--- src/rtl/mem_arb_pkg.sv ---
// Shared types and default widths for the CPU/SPI RAM port arbiter.
package mem_arb_pkg;

  localparam int unsigned DEF_ADDR_BITS = 16;
  localparam int unsigned DEF_DATA_BITS = 8;

  typedef enum logic [1:0] {
    IDLE   = 2'd0,
    ACCESS = 2'd1,
    DONE   = 2'd2
  } arb_state_t;

  typedef enum logic {
    GNT_CPU = 1'b0,
    GNT_SPI = 1'b1
  } arb_grant_t;

endpackage

--- src/rtl/mem_arb_req_latch.sv ---
// Single-entry request holder: pending flag, payload capture, dropped-request flag.
module mem_arb_req_latch
  import mem_arb_pkg::*;
#(
  parameter int unsigned ADDR_BITS     = DEF_ADDR_BITS,
  parameter int unsigned DATA_BITS     = DEF_DATA_BITS,
  parameter bit          TRACK_OVERRUN = 1'b1
) (
  input  logic                 clk,
  input  logic                 reset_n,
  input  logic                 i_req,
  input  logic                 i_we,
  input  logic [ADDR_BITS-1:0] i_addr,
  input  logic [DATA_BITS-1:0] i_wdata,
  input  logic                 i_clr,
  output logic                 o_pending,
  output logic                 o_we,
  output logic [ADDR_BITS-1:0] o_addr,
  output logic [DATA_BITS-1:0] o_wdata,
  output logic                 o_overrun
);

  logic                 r_pending;
  logic                 r_we;
  logic [ADDR_BITS-1:0] r_addr;
  logic [DATA_BITS-1:0] r_wdata;
  logic                 r_overrun;
  logic                 w_accept;
  logic                 w_drop;

  // A request landing on the clearing edge replaces the finished one.
  assign w_accept = i_req & (~r_pending | i_clr);
  assign w_drop   = i_req & r_pending & ~i_clr;

  always_ff @(posedge clk or negedge reset_n) begin
    if (!reset_n) begin
      r_pending <= 1'b0;
      r_we      <= 1'b0;
      r_addr    <= '0;
      r_wdata   <= '0;
      r_overrun <= 1'b0;
    end else begin
      if (w_accept) begin
        r_pending <= 1'b1;
        r_we      <= i_we;
        r_addr    <= i_addr;
        r_wdata   <= i_wdata;
      end else if (i_clr) begin
        r_pending <= 1'b0;
      end
      if (TRACK_OVERRUN && w_drop) begin
        r_overrun <= 1'b1;
      end
    end
  end

  assign o_pending = r_pending;
  assign o_we      = r_we;
  assign o_addr    = r_addr;
  assign o_wdata   = r_wdata;
  assign o_overrun = r_overrun;

endmodule

--- src/rtl/mem_port_arbiter.sv ---
// Per-access round-robin arbiter sharing RAM port A between the Z80 and the SPI loader.
module mem_port_arbiter
  import mem_arb_pkg::*;
#(
  parameter int unsigned ADDR_BITS = DEF_ADDR_BITS,
  parameter int unsigned DATA_BITS = DEF_DATA_BITS
) (
  input  logic                 clk,
  input  logic                 reset_n,
  input  logic                 cpu_req,
  input  logic                 cpu_we,
  input  logic [ADDR_BITS-1:0] cpu_addr,
  input  logic [DATA_BITS-1:0] cpu_wdata,
  output logic [DATA_BITS-1:0] cpu_rdata,
  output logic                 cpu_ack,
  output logic                 cpu_wait_n,
  input  logic                 spi_req,
  input  logic                 spi_we,
  input  logic [ADDR_BITS-1:0] spi_addr,
  input  logic [DATA_BITS-1:0] spi_wdata,
  output logic [DATA_BITS-1:0] spi_rdata,
  output logic                 spi_ack,
  input  logic                 spi_only,
  output logic                 spi_overrun,
  output logic                 ram_we,
  output logic [ADDR_BITS-1:0] ram_addr,
  output logic [DATA_BITS-1:0] ram_din,
  input  logic [DATA_BITS-1:0] ram_dout
);

  arb_state_t           r_state,      w_state_nxt;
  arb_grant_t           r_grant,      w_grant_nxt;
  arb_grant_t           r_last_grant, w_last_nxt;
  arb_grant_t           w_win;
  logic                 r_ram_we,     w_ram_we_nxt;
  logic [ADDR_BITS-1:0] r_ram_addr,   w_ram_addr_nxt;
  logic [DATA_BITS-1:0] r_ram_din,    w_ram_din_nxt;
  logic                 r_cpu_ack,    w_cpu_ack_nxt;
  logic                 r_spi_ack,    w_spi_ack_nxt;
  logic [DATA_BITS-1:0] r_cpu_rdata,  w_cpu_rdata_nxt;
  logic [DATA_BITS-1:0] r_spi_rdata,  w_spi_rdata_nxt;
  logic                 w_cpu_clr,    w_spi_clr;
  logic                 w_cpu_pending, w_cpu_we, w_cpu_overrun;
  logic                 w_spi_pending, w_spi_we, w_spi_overrun;
  logic [ADDR_BITS-1:0] w_cpu_addr,   w_spi_addr;
  logic [DATA_BITS-1:0] w_cpu_wdata,  w_spi_wdata;
  logic                 w_cpu_elig,   w_spi_elig;

  mem_arb_req_latch #(
    .ADDR_BITS(ADDR_BITS), .DATA_BITS(DATA_BITS), .TRACK_OVERRUN(1'b0)
  ) u_cpu_latch (
    .clk(clk), .reset_n(reset_n),
    .i_req(cpu_req), .i_we(cpu_we), .i_addr(cpu_addr), .i_wdata(cpu_wdata),
    .i_clr(w_cpu_clr),
    .o_pending(w_cpu_pending), .o_we(w_cpu_we), .o_addr(w_cpu_addr),
    .o_wdata(w_cpu_wdata), .o_overrun(w_cpu_overrun)
  );

  mem_arb_req_latch #(
    .ADDR_BITS(ADDR_BITS), .DATA_BITS(DATA_BITS), .TRACK_OVERRUN(1'b1)
  ) u_spi_latch (
    .clk(clk), .reset_n(reset_n),
    .i_req(spi_req), .i_we(spi_we), .i_addr(spi_addr), .i_wdata(spi_wdata),
    .i_clr(w_spi_clr),
    .o_pending(w_spi_pending), .o_we(w_spi_we), .o_addr(w_spi_addr),
    .o_wdata(w_spi_wdata), .o_overrun(w_spi_overrun)
  );

  assign w_cpu_elig = w_cpu_pending & ~spi_only;
  assign w_spi_elig = w_spi_pending;

  always_ff @(posedge clk or negedge reset_n) begin
    if (!reset_n) begin
      r_state      <= IDLE;
      r_grant      <= GNT_CPU;
      r_last_grant <= GNT_CPU;
      r_ram_we     <= 1'b0;
      r_ram_addr   <= '0;
      r_ram_din    <= '0;
      r_cpu_ack    <= 1'b0;
      r_spi_ack    <= 1'b0;
      r_cpu_rdata  <= '0;
      r_spi_rdata  <= '0;
    end else begin
      r_state      <= w_state_nxt;
      r_grant      <= w_grant_nxt;
      r_last_grant <= w_last_nxt;
      r_ram_we     <= w_ram_we_nxt;
      r_ram_addr   <= w_ram_addr_nxt;
      r_ram_din    <= w_ram_din_nxt;
      r_cpu_ack    <= w_cpu_ack_nxt;
      r_spi_ack    <= w_spi_ack_nxt;
      r_cpu_rdata  <= w_cpu_rdata_nxt;
      r_spi_rdata  <= w_spi_rdata_nxt;
    end
  end

  // Grant in IDLE, drive the port for ACCESS, collect read data and ack in DONE.
  always_comb begin
    w_state_nxt     = r_state;
    w_grant_nxt     = r_grant;
    w_last_nxt      = r_last_grant;
    w_win           = GNT_CPU;
    w_ram_we_nxt    = 1'b0;
    w_ram_addr_nxt  = r_ram_addr;
    w_ram_din_nxt   = r_ram_din;
    w_cpu_ack_nxt   = 1'b0;
    w_spi_ack_nxt   = 1'b0;
    w_cpu_rdata_nxt = r_cpu_rdata;
    w_spi_rdata_nxt = r_spi_rdata;
    w_cpu_clr       = 1'b0;
    w_spi_clr       = 1'b0;
    case (r_state)
      IDLE: begin
        if (w_cpu_elig || w_spi_elig) begin
          if (w_cpu_elig && w_spi_elig) begin
            w_win = (r_last_grant == GNT_CPU) ? GNT_SPI : GNT_CPU;
          end else begin
            w_win = w_spi_elig ? GNT_SPI : GNT_CPU;
          end
          w_grant_nxt = w_win;
          w_last_nxt  = w_win;
          if (w_win == GNT_SPI) begin
            w_ram_we_nxt   = w_spi_we;
            w_ram_addr_nxt = w_spi_addr;
            w_ram_din_nxt  = w_spi_wdata;
          end else begin
            w_ram_we_nxt   = w_cpu_we;
            w_ram_addr_nxt = w_cpu_addr;
            w_ram_din_nxt  = w_cpu_wdata;
          end
          w_state_nxt = ACCESS;
        end
      end
      ACCESS: begin
        w_state_nxt = DONE;
      end
      DONE: begin
        if (r_grant == GNT_SPI) begin
          w_spi_clr       = 1'b1;
          w_spi_rdata_nxt = ram_dout;
          w_spi_ack_nxt   = 1'b1;
        end else begin
          w_cpu_clr       = 1'b1;
          w_cpu_rdata_nxt = ram_dout;
          w_cpu_ack_nxt   = 1'b1;
        end
        w_state_nxt = IDLE;
      end
      default: begin
        w_state_nxt = IDLE;
      end
    endcase
  end

  assign cpu_wait_n  = ~(cpu_req | w_cpu_pending);
  assign cpu_rdata   = r_cpu_rdata;
  assign cpu_ack     = r_cpu_ack;
  assign spi_rdata   = r_spi_rdata;
  assign spi_ack     = r_spi_ack;
  // The CPU latch is built without drop tracking, so its flag is constant 0.
  assign spi_overrun = w_spi_overrun | w_cpu_overrun;
  assign ram_we      = r_ram_we;
  assign ram_addr    = r_ram_addr;
  assign ram_din     = r_ram_din;

endmodule

--- config.mk ---
export PLATFORM = ihp-sg13g2
export DESIGN_NAME = mem_port_arbiter
export DESIGN_NICKNAME = d
export VERILOG_FILES = /design/src/rtl/mem_arb_pkg.sv /design/src/rtl/mem_arb_req_latch.sv /design/src/rtl/mem_port_arbiter.sv
export SDC_FILE = /design/constraint.sdc
export NUM_CORES = 1
export LEC_CHECK = 0
export BUFFER_PORTS_ARGS = -buffer_cell sg13g2_buf_2
export CORE_MARGIN = 18
export CORE_UTILIZATION = 35
export DETAILED_ROUTE_END_ITERATION = 8
export PLACE_DENSITY = 0.66
export SYNTH_ARGS = -nofsm -noshare
export SYNTH_HDL_FRONTEND = slang
export SYNTH_SLANG_ARGS = --single-unit
--- constraint.sdc ---
create_clock -name clk -period 1.7 [get_ports clk]
set_clock_uncertainty 0.2 [all_clocks]
set_input_delay 0.17 -clock clk [delete_from_list [all_inputs] [get_ports clk]]
set_output_delay 0.17 -clock clk [all_outputs]
set_load 0.05 [all_outputs]
==> results, run 1 <==
- The first global-routing pass estimated about 23000 um of wire.
- sg13g2_dfrbpq_1 is the most common cell in the netlist.
- For this run, the number of Yosys warnings is 1.
- The clock passes through at most 2 buffers.
- Summing over every cut layer, the via total after detailed routing is 2897.
- The clock root buffer master is sg13g2_buf_8.
- The worst-case register-to-register setup slack is 0.28 ns.
- The number of nets in the final layout is slightly below 600.
- The die area is 32500 um2.
- The worst slew margin relative to its limit is a little under nine tenths.
- The hold violation count in the final report is 0.
- The vertical die dimension is 180 um.
- Clock-pin slew was measured on the worst setup and hold paths at 0.03 ns.
- The initial standard-cell utilization of the core is 36.3%.
- The netlist area before placement is 7280 um2.
- The remaining antenna violation count is 0.
- Dividing total power by cell area gives a power density of 1000 nW/um2.
- The residual overflow from global routing is 0.
- The layout overhead on the synthesized area is 40.0%.
- The final count of pins violating max slew is 0.
- The run finished, with violations left.
- Total power for the finished layout comes to 10200 uW.
- The share of the yosys chip area belonging to registers is 66.6%.
- Data arrives at the worst endpoint at between 1 and 1.5 ns.
- For this design the top-level I/O count stands at 108.
- The post-CTS setup buffer count is 0.
- In the post-route analysis, the smallest setup slack over all paths is 0.285 ns.
- The tap cell count is 0.
- The final reports fail on max-fanout violations.
- Wires add up to 14700 um.
- sg13g2_dfrbpq_1 takes more of the synthesized area than any other cell.
- The core outline area is 20100 um2.
- After detailed routing, the number of vias per cell comes to between 5 and 6.
- At the later pin of the worst-skew pair, clock insertion delay measures 0.29 ns.
- The fraction of the cycle the final worst path needs is between 80% and 90%.
- The required time at the worst-slack endpoint is 1.67 ns.
- The routed length per instance is between 20 and 30 um.
- Global routing used approximately 6.3% of the available tracks across all layers.
- The number of max-fanout violations in the final report is 1.
- The die is 180 um wide.
- The first routing iteration left roughly 130 violations.
- The post-route setup TNS is 0 ns.
- Entering global routing, the biggest net connects 17 pins.
- For the pin with the worst max-slew slack, the measured transition is 0.371 ns.
- In this run, placement finished with an instance count of 441.
- Across the VDD grid, the largest voltage drop is roughly 0.013 V.
- The first TritonRoute pass finished after 4 iterations.
- Synthesis produced a netlist with a net count of 371.
- The total clock sinks is between 90 and 100.
- The worst slack at placement is around 0.23 ns.
- The worst hold path belongs to the class flop to flop.
- The number of antenna diodes in the final layout is 0.
- The number of max-capacitance violations reported is 0.
- The row count is 37.
- Measured on the finished design, the core utilization comes to 50.8%.
- STA classifies the critical path endpoint as a flop.
- The placer's final routability congestion estimate is 0.516.
- The analysis attributes to cell leakage a power of ~0.71 uW.
- Setup violations remaining at the end of the flow were counted as 0.
- The prevailing post-synth register cell is sg13g2_dfrbpq_1.
- The fraction of final layout cells with drive strength greater than 1 is between 20 and 25%.
- STA classifies the critical path startpoint as a flop.
- The fraction of synthesized cell area taken by the top area cell type is 66.6%.
- The smallest clock period supported by the final layout is computed as 1.42 ns.
- The synthesized netlist contains 18 unique library cells.
- The CTS tree is done.
- The critical path in this run is classified as flop to flop.
- Static timing analysis puts the maximum clock frequency at about 710 MHz.
- The mean area per synthesized cell is 23.6 um2.
- Setup repair after global routing left no endpoint under its margin.
- Sorting the synthesized cells by area gives the leading types as sg13g2_dfrbpq_1 67%, sg13g2_mux2_1 16%, sg13g2_a22oi_1 3.6%.
- The maximum fanout along the worst path is 8.
- The instance count of the mapped netlist is roughly 310.
- Sorting the synthesized cells by how often they occur yields 99 x sg13g2_dfrbpq_1, 66 x sg13g2_mux2_1, 30 x sg13g2_inv_1.
- Summed over all nets, the half-perimeter wirelength after detailed placement is around 11000 um.
- After synthesis the netlist holds a flip-flop and latch count of 99.
- The number of buffer cells added on primary ports is around 110.
- The non-filler instance count after layout is about 530.
- The detailed-route DRC error count is 0.
- The initial antenna violation count is 0.
- The number of CTS-inserted buffers is 17.
- The H-tree was split into 4 levels.
- The number of global-route vias before repair came to 3272.
==> per-stage QoR <==
step	hold WS, ns	area (um2)
5_1_grt	0.0910	10200
3_3_place_gp	0.0662	8380
6_report	0.0761	10200
2_1_floorplan	0.0520	7280
3_5_place_dp	0.0695	8380
4_1_cts	0.0785	10200
==> final cells by class <==
cell class	count	area, um2
inverter	30	163
multi-input combinational	160	2050
clock inverter	13	70.8
sequential	99	4850
timing repair buffer	213	2310
fill	1090	9880
clock buffer	17	749
==> what timing repair did <==
action                                  in CTS  in global routing
endpoints found under the hold margin       72                  0
hold buffers                                61                  0
gates resized for setup                      0                  0
endpoints found under the setup margin       0                  0
==> worst paths after layout <==
kind	to	cells after the start	from
max	u_spi_latch.o_addr[3]	5	r_last_grant
max reg2reg	u_spi_latch.o_addr[3]	5	r_last_grant
min in group asynchronous	u_spi_latch.o_addr[5]	2	reset_n
max in group asynchronous	ram_addr[14]	4	reset_n
min	r_state[1]	1	r_state[1]
min reg2reg	r_state[1]	1	r_state[1]
==> power by group <==
part | total [uW] | internal (uW) | switching [uW]
logic | 2940 | 1230 | 1710
clock network | 2130 | 1430 | 703
registers | 5130 | 4740 | 383
==> flip-flops by register name, indices dropped and copies added (netlist names), 2 cells and up <==
register,cells
ram_addr,16
u_cpu_latch.o_addr,16
u_spi_latch.o_addr,16
cpu_rdata,8
ram_din,8
spi_rdata,8
u_cpu_latch.o_wdata,8
u_spi_latch.o_wdata,8
r_state,2
==> kinds of logic after synthesis <==
kind of cell / count (synthesis) / share of synthesized area (%)
DFF: 99 / 66.6
muxes: 66 / 16.4
AOI/OAI and AO/OA: 53 / 7.19
buffers and inverters: 49 / 5.21
and+or+nand+nor: 41 / 4.54
==> cell usage in the layout, fill, tap and decap left out, drive strengths merged, types with 4 or more instances in the layout <==
master       netlist  final
a21oi             25     25
a22oi             24     24
buf               19    169
dfrbpq            99     99
dlygate4sd3        0     61
inv               30     43
mux2              66     66
nand2             29     29
o21ai              4      4
==> per-layer routing <==
| metal | global-route usage (%) | vias up | routed length, um |
|---|---|---|---|
| Metal1 | - | 1567 | - |
| Metal2 | 15.0 | 1309 | 7690 |
| Metal5 | 0 | - | 8 |
| Metal4 | 0 | 4 | 88 |
| Metal3 | 10.7 | 17 | 6920 |
==> worst max-delay path, stage by stage (launching register included) <==
cell and delay, ns:
sg13g2_dfrbpq_1 0.22, sg13g2_nand3b_1 0.13, sg13g2_nand2_1 0.08, sg13g2_and2_1 0.25, sg13g2_buf_2 0.23, sg13g2_mux2_1 0.19
Note: power is estimated with default switching activity, not from simulation.
==> run 2: changes to the inputs <==
- ABC_AREA: unset -> 1
- PLACE_DENSITY: 0.66 -> 0.67
- clock period: 1.7 -> 1.25 ns (I/O delays scaled with it)
==> run 2 against run 1 <==
The run still ends with max-fanout violations unresolved. Critical path depth up 1. Register-to-register slack worse by 0.22 ns. First-iteration DRC count up 21%. Clock power up 36%. Critical endpoint is now ram_din[1]. Largest cell class unchanged.
==> results, run 2 <==
- The fmax is between 800 and 900 MHz.
- In the routed layout, each cell is associated on average with a via count of 5.11.
- For this design the static power due to leakage is roughly 0.81 uW.
- In this design, the stage delay of the slowest critical-path cell is 0.23 ns.
- The routed layout has 3849 vias.
- For this run, the post-layout net count is a little over 800.
- The wire-length estimate of the detail-placed layout is 13900 um.
- The library cell with the largest summed area after synthesis is sg13g2_dfrbpq_1.
- The maximum fanout along the worst path is 8.
- Data arrives at the worst endpoint at ~1.2 ns.
- The number of detailed-routing iterations run before antenna repair is 4.
- The critical path startpoint category is a flop.
- The highest ir drop seen on vdd is 0.0454 V.
- The most frequent cell on the critical path is sg13g2_nand2_1.
- The synthesized-area fraction occupied by and/or/nand/nor cells is 30.1%.
- The hold violation count in the final report is 0.
- Dividing the detail-routed wire length by the instance count gives 23.2 um.
- The tap cell count is 0.
- Adding up every negative setup slack in the final design gives 0 ns.
- Cell internal power was estimated by the tool at 9940 uW.
- The number of global-route vias before repair is between 4000 and 5000.
- The number of buffer cells added on primary ports is roughly 110.
- The final count of pins violating max slew was 0.
- The smallest clock period supported by the final layout is computed as 1.19 ns.
- For this design the total switching power over the nets is 4290 uW.
- In the final layout, the share of cells above drive strength 1 is between 20% and 30%.
- The detailed-route DRC error count is 0.
- The worst register-to-register path has a setup slack of 0.06 ns.
- The final reports fail on max-fanout violations.
- The die covers 35800 um2.
- In the layout the commonest cells are 203 x sg13g2_nand2_1, 124 x sg13g2_buf_2, 99 x sg13g2_dfrbpq_1.
- The vertical die dimension is 189 um.
- STA classifies the critical path endpoint as a flop.
- The CTS tree is done.
- The clock tree synthesis step divided the H-tree into 4 levels.
- CTS saw 99 sinks.
- The clock latency at the later pin of the worst-skew pair is 0.30 ns.
- The share of the yosys chip area belonging to registers is 59.0%.
- The global-route Metal2 utilization is 17.2%.
- The post-synthesis net count is ~580.
- In this run the critical register-to-register path is launched from u_cpu_latch.o_pending.
- The mapped netlist covers 8230 um2.
- The min-delay analysis places its worst path in the category flop to flop.
- The core outline area is 23100 um2.
- The register bit count reported by yosys is 99.
- The initial antenna violation count is 0.
- Prior to clock tree synthesis, the placed netlist has a worst setup slack of 0.0528 ns.
- The floorplan has 40 rows.
- The number of top-level pins is between 100 and 150.
- Data on the critical path is required at its endpoint by about 1.2 ns.
- Walking the worst path, the cells encountered are nand2_1, a21oi_2, buf_8, buf_4, nand3_1, nand2_1.
- The design draws 14200 uW.
- Ranked by instance count, the synthesized netlist is headed by 203 x sg13g2_nand2_1, 99 x sg13g2_dfrbpq_1, 65 x sg13g2_inv_1.
- The instance count of the mapped netlist is 514.
- Global routing used about a tenth of the available Metal3 tracks.
- The worst hold endpoint is r_state[1].
- In the post-synthesis netlist, the biggest area contributors are sg13g2_dfrbpq_1 59%, sg13g2_nand2_1 18%, sg13g2_nand2_2 6.2%.
- The die is 189 um wide.
- In the global route stage, Metal4 resource usage came out at 0%.
- The CTS clock-pin slew for the worst setup and hold paths is 0.03 ns.
- The count of synthesis-stage warnings from yosys is 1.
- The power density of the placed cells is 1250 nW/um2.
- The dominant combinational cell family by area after synthesis is simple AND/OR/NAND/NOR gates.
- The clock passes through at most 2 buffers.
- The worst register-to-register path ends at ram_din[1].
- The highest-delay cell along the critical path is sg13g2_dfrbpq_1.
- The count of nets left with antenna violations once routing finished came out at 0.
- Net switching is 30.2% of the power.
- The placer's final routability congestion estimate is 0.538.
- A synthesized cell averages about 16 um2.
- The count of buffer and inverter cells on the critical path is 2.
- The clock network accounts for 20.4% of the total power.
- 0 antenna diodes ended up in the layout.
- The synthesized-area fraction occupied by ao, oa, aoi and oai cells is 2.16%.
- For this run, the leading register cell type out of synthesis is sg13g2_dfrbpq_1.
- After synthesis, the largest area contributor takes up 59.0% of total cell area.
- The first global-routing pass estimated 27800 um of wire.
- In this run, the number of DRC markers left after iteration 0 of detailed routing was ~160.
- The final layout contains routed wiring with a total length of 17500 um.
- The post-synthesis mux area share is 0%.
- Of the total synthesized cell area, the portion taken by XOR and XNOR cells is 0%.
- After synthesis, the netlist uses 18 different library cells.
- Global routing finished with a remaining overflow of 0.
- The fraction of the cycle the final worst path needs is 94.9%.
- The cell family contributing the most delay on the critical path is buffers and inverters.
- The final count of negative-setup-slack endpoints is 0.
- The most crowded layer after global routing is Metal2.
- The number of max-capacitance violations reported is 0.
- The combinational cell fraction of total power is 31.4%.
- Setup slack closes at 0.0638 ns.
- At the pin with the least slew margin, the transition time is 0.226 ns.
- The number of max-fanout violations in the final report was 1.
- Counting the buffers created by CTS gives 17.
- The layout overhead on the synthesized area is 37.9%.
- The number of fillers in the final layout is around 1400.
- For this configuration, the core starts out at a cell density of 35.6%.
- The worst slew margin relative to its limit is around nine tenths.
- Sequential cells burn 48.2% of the power.
- Measured in cells, the most critical reg-to-reg path has a length of 6.
- Leaving out fill and tap cells, the most frequent cell in the layout is sg13g2_nand2_1.
- The largest net degree at the start of global routing is 17.
- The run finished, with violations left.
- The global routing usage summed across all routing layers is a little under 7%.
- The critical path is of the flop to flop type.
- Setup repair after global routing left no endpoint under its margin.
- The core utilization of the finished layout is 49.2%.
- In this run the clock root is driven by a sg13g2_buf_8.
- The most common cell in the synthesized netlist is sg13g2_nand2_1.
- Counting instances, the worst hold path has a depth of 1.
- The startpoint of the worst hold path is r_state[1].
-- run 2: repair_timing --
| action | 4_1_cts | 5_1_grt |
|---|---|---|
| setup buffers | 0 | 6 |
| setup endpoints to repair | 0 | 24 |
| gates resized for setup | 0 | 11 |
| hold endpoints to repair | 73 | 0 |
| hold buffers | 62 | 0 |
-- run 2: area by class of cell --
| class | count | area (um2) | share of cell area (%) |
|---|---|---|---|
| Clock inverter | 13 | 70.8 | 0.624 |
| Inverter | 69 | 401 | 3.53 |
| Sequential cell | 99 | 4850 | 42.8 |
| Timing Repair Buffer | 231 | 2620 | 23.1 |
| Clock buffer | 17 | 749 | 6.61 |
| Multi-Input combinational cell | 324 | 2660 | 23.4 |
-- run 2: routing by layer --
| layer | part of all wire (%) | wire length, um | vias up |
|---|---|---|---|
| Metal1 | - | - | 2104 |
| Metal2 | 55 | 9640 | 1702 |
| Metal3 | 43 | 7580 | 43 |
| Metal4 | 1.5 | 262 | 0 |
| Metal5 | 0 | 0 | - |
-- run 2: per-stage QoR --
| step | instances | hold slack, ns | area, um2 |
|---|---|---|---|
| after floorplan | 514 | 0.0163 | 8230 |
| after global placement | 656 | 0.0562 | 9440 |
| after detailed placement | 656 | 0.0554 | 9440 |
| after CTS | 748 | 0.0646 | 11300 |
| after global routing | 753 | 0.0804 | 11300 |
| final | 753 | 0.0658 | 11300 |
-- run 2: cells by family after synthesis --
logic type	Yosys count
and+or+nand+nor	305
DFF	99
buffers and inverters	91
AOI/OAI and AO/OA	19
-- run 2: worst max path at each step --
stage                                   to                   from  depth (start not counted)  slack [ns]
floorplan           u_spi_latch.o_addr[10]             r_state[1]                          9        0.13
global placement              ram_addr[14]  u_spi_latch.o_pending                          5        0.09
detailed placement              ram_din[1]  u_cpu_latch.o_pending                          6        0.05
CTS                             ram_din[1]               spi_only                          9        0.02
global route         u_cpu_latch.o_addr[0]             r_state[1]                          9       0.003
finish                          ram_din[1]  u_cpu_latch.o_pending                          6        0.06
-- run 2: power by group through the flow --
| stage | Combinational, uW | Sequential, uW | Clock (uW) |
|---|---|---|---|
| floorplan | 2050 | 7750 | 0 |
| global placement | 4190 | 6880 | 0 |
| detailed placement | 4290 | 6910 | 0 |
| CTS | 4430 | 6890 | 2940 |
| global route | 4950 | 6990 | 3080 |
| finish | 4470 | 6870 | 2900 |
==> run 3: changes to the inputs <==
- CORE_ASPECT_RATIO: unset -> 0.9
- CORE_MARGIN: 18 -> 20
==> run 3 against run 2 <==
The flow still finishes with violations (max-fanout violations). Sequential share of layout area is essentially flat. Fmax decreased by 2.3%. First-iteration DRC count fell by 17%. Global-route usage fell by 0.34 points. Combinational power about the same. Worst hold slack gained 0.0060 ns. Total power hardly changed. Critical path depth rose by 3. Critical endpoint is now ram_din[4]. Highest routed layer is now Metal5.
==> results, run 3 (synthesis results as in run 2) <==
- The top cell types in the final layout, fill and taps aside, are 203 x sg13g2_nand2_1, 128 x sg13g2_buf_2, 99 x sg13g2_dfrbpq_1.
- The detailed-route DRC error count is 0.
- The first global-routing pass estimated 27400 um of wire.
- Headroom to the max-slew limit came out at approximately 93%.
- In the final design database the tool counted 810 nets.
- The leakage power of the design is 0.787 uW.
- In the final layout, the share of cells above drive strength 1 is 27.3%.
- The first TritonRoute pass finished after 4 iterations.
- Measured in cells, the most critical reg-to-reg path has a length of 8.
- The critical setup path kind is input pin to flop.
- Along the worst path, the maximum fanout reaches 8.
- TritonCTS built the clock tree.
- The initial utilization of the core area, before any placement, comes to 36.5%.
- Summed over all nets, wire length on Metal4 after detailed routing comes to 237 um.
- The count of nets left with antenna violations once routing finished came out at 0.
- The library cell used most frequently in the layout, excluding fill and tap cells, is sg13g2_nand2_1.
- For the pin with the worst max-slew slack, the measured transition is 0.182 ns.
- Measured along the y axis, the die boundary spans roughly 190 um.
- The checks that failed: max-fanout violations.
- The tap cell count is 0.
- The number of max-capacitance violations reported is 0.
- The number of diodes is 0.
- For this run, the share of the core covered by cells in the final layout is about half.
- Detailed routing inserted a total of between 3000 and 4000 vias.
- After floorplanning, the core was sized to cover 22600 um2.
- Power spread over the standard cell area amounts to ~1300 nW/um2.
- The total clock sinks is 99.
- STA classifies the critical path startpoint as an input pin.
- The via density per instance is 5.09.
- Detailed placement ended at an HPWL of 13800 um.
- The routed length per instance is 23.1 um.
- Subtracting the final worst setup slack from the clock period gives 1.21 ns.
- Entering global routing, the biggest net connects 17 pins.
- The required time at the worst-slack endpoint is 1.23 ns.
- The cell sitting at the root of the clock tree is a sg13g2_buf_8.
- The data arrival at the endpoint of the critical path is 1.19 ns.
- The flow ran to the end, but the final reports show violations.
- STA classifies the critical path endpoint as a flop.
- The count of buffers added on input and output ports is 107.
- The slack of the critical path is 0.0365 ns.
- The fraction of the cycle the final worst path needs is between 90 and 100%.
- The final count of pins violating max slew was 0.
- For this block, the routed nets add up to 17500 um of wire.
- The first routing iteration left 135 violations.
- The number of global-route vias before repair is 4299.
- For this run, the total global-route usage over all layers was measured as 6.42%.
- TritonCTS created 17 clock buffers.
- The clock passes through at most 2 buffers.
- The routed length on Metal2 is 9390 um.
- Wire segments on Metal3 add up to 7850 um in the final route.
- The hold violation count in the final report is 0.
- The residual overflow from global routing is 0.
- Setup violations remaining at the end of the flow were counted as 0.
- The worst hold path belongs to the class input pin to flop.
- Derived from the worst setup path, the maximum achievable clock frequency is 824 MHz.
- The die area is ~37000 um2.
- The placer's final routability congestion estimate is 0.536.
- The number of top-level pins is 108.
- Clock-pin slew was measured on the worst setup and hold paths at 0.03 ns.
- For the final routed database, the setup TNS stands at 0 ns.
- From left edge to right edge, the die measures 202 um.
- The count of cells along the worst hold path is 6.
- The depth of the CTS H-tree is 4.
- The clock latency at the later pin of the worst-skew pair is 0.30 ns.
- The number of max-fanout violations in the final report was 1.
- The worst slack at placement is 0.0285 ns.
- VDD sags by at most 0.0431 V.
- The initial antenna violation count came to 0.
- Compared with the post-synthesis result, the final layout area differs by 37.9%.
- The initialized floorplan defines 37 standard-cell rows.
- The number of fillers in the final layout is 1305.
[run 3: through the flow]
stage / total power, uW / cells / cell area (um2) / hold slack, ns
2_1_floorplan: 9800 / 514 / 8230 / 0.0163
3_3_place_gp: 11100 / 662 / 9440 / 0.0547
3_5_place_dp: 11200 / 662 / 9440 / 0.0578
4_1_cts: 14300 / 754 / 11300 / 0.0310
5_1_grt: 15000 / 758 / 11300 / 0.0888
6_report: 14200 / 758 / 11300 / 0.0718
[run 3: worst paths after layout]
path / from / to / slack, ns
setup / recovery: spi_only / ram_din[4] / 0.04
hold / removal: spi_only / ram_we / 0.07
setup reg to reg: r_state[1] / u_spi_latch.o_addr[6] / 0.07
hold reg to reg: r_state[1] / r_state[1] / 0.08
max in group asynchronous: reset_n / u_cpu_latch.o_we / 0.22
min in group asynchronous: reset_n / u_cpu_latch.o_pending / 0.27
[run 3: final cells by class]
class / instances / area (um2) / share of cell area (%)
flip-flops and latches: 99 / 4850 / 42.7
multi-input cells: 324 / 2660 / 23.4
repair buffers: 236 / 2620 / 23.1
clock buffers: 17 / 749 / 6.60
inverters: 69 / 401 / 3.53
clock inverters: 13 / 70.8 / 0.624
[run 3: power breakdown]
part / internal [uW] / switching (uW)
clock: 1950 / 950
sequential: 6340 / 525
combinational: 1640 / 2840
[run 3: critical path, cell delays in order]
cell                  delay, ns
sg13g2_buf_2               0.06
sg13g2_inv_1               0.04
sg13g2_dlygate4sd3_1       0.37
sg13g2_nand2_1             0.06
sg13g2_a21oi_2             0.13
sg13g2_buf_8               0.12
sg13g2_buf_2               0.12
sg13g2_nand3_1             0.12
sg13g2_nand2_1             0.05
[run 3: routing by layer]
layer / part of all wire, % / global-route usage, % / up-vias
Metal5: 0.040 / 0 / -
Metal4: 1.4 / 0 / 2
Metal3: 45 / 10.5 / 45
Metal2: 54 / 15.9 / 1699
Metal1: - / - / 2113
[run 3: timing repair]
item                                   4_1_cts  5_1_grt
hold buffers                                62        0
setup endpoints to repair                    0       40
resized for setup                            0       12
setup buffers                                0        4
endpoints found under the hold margin       81        0
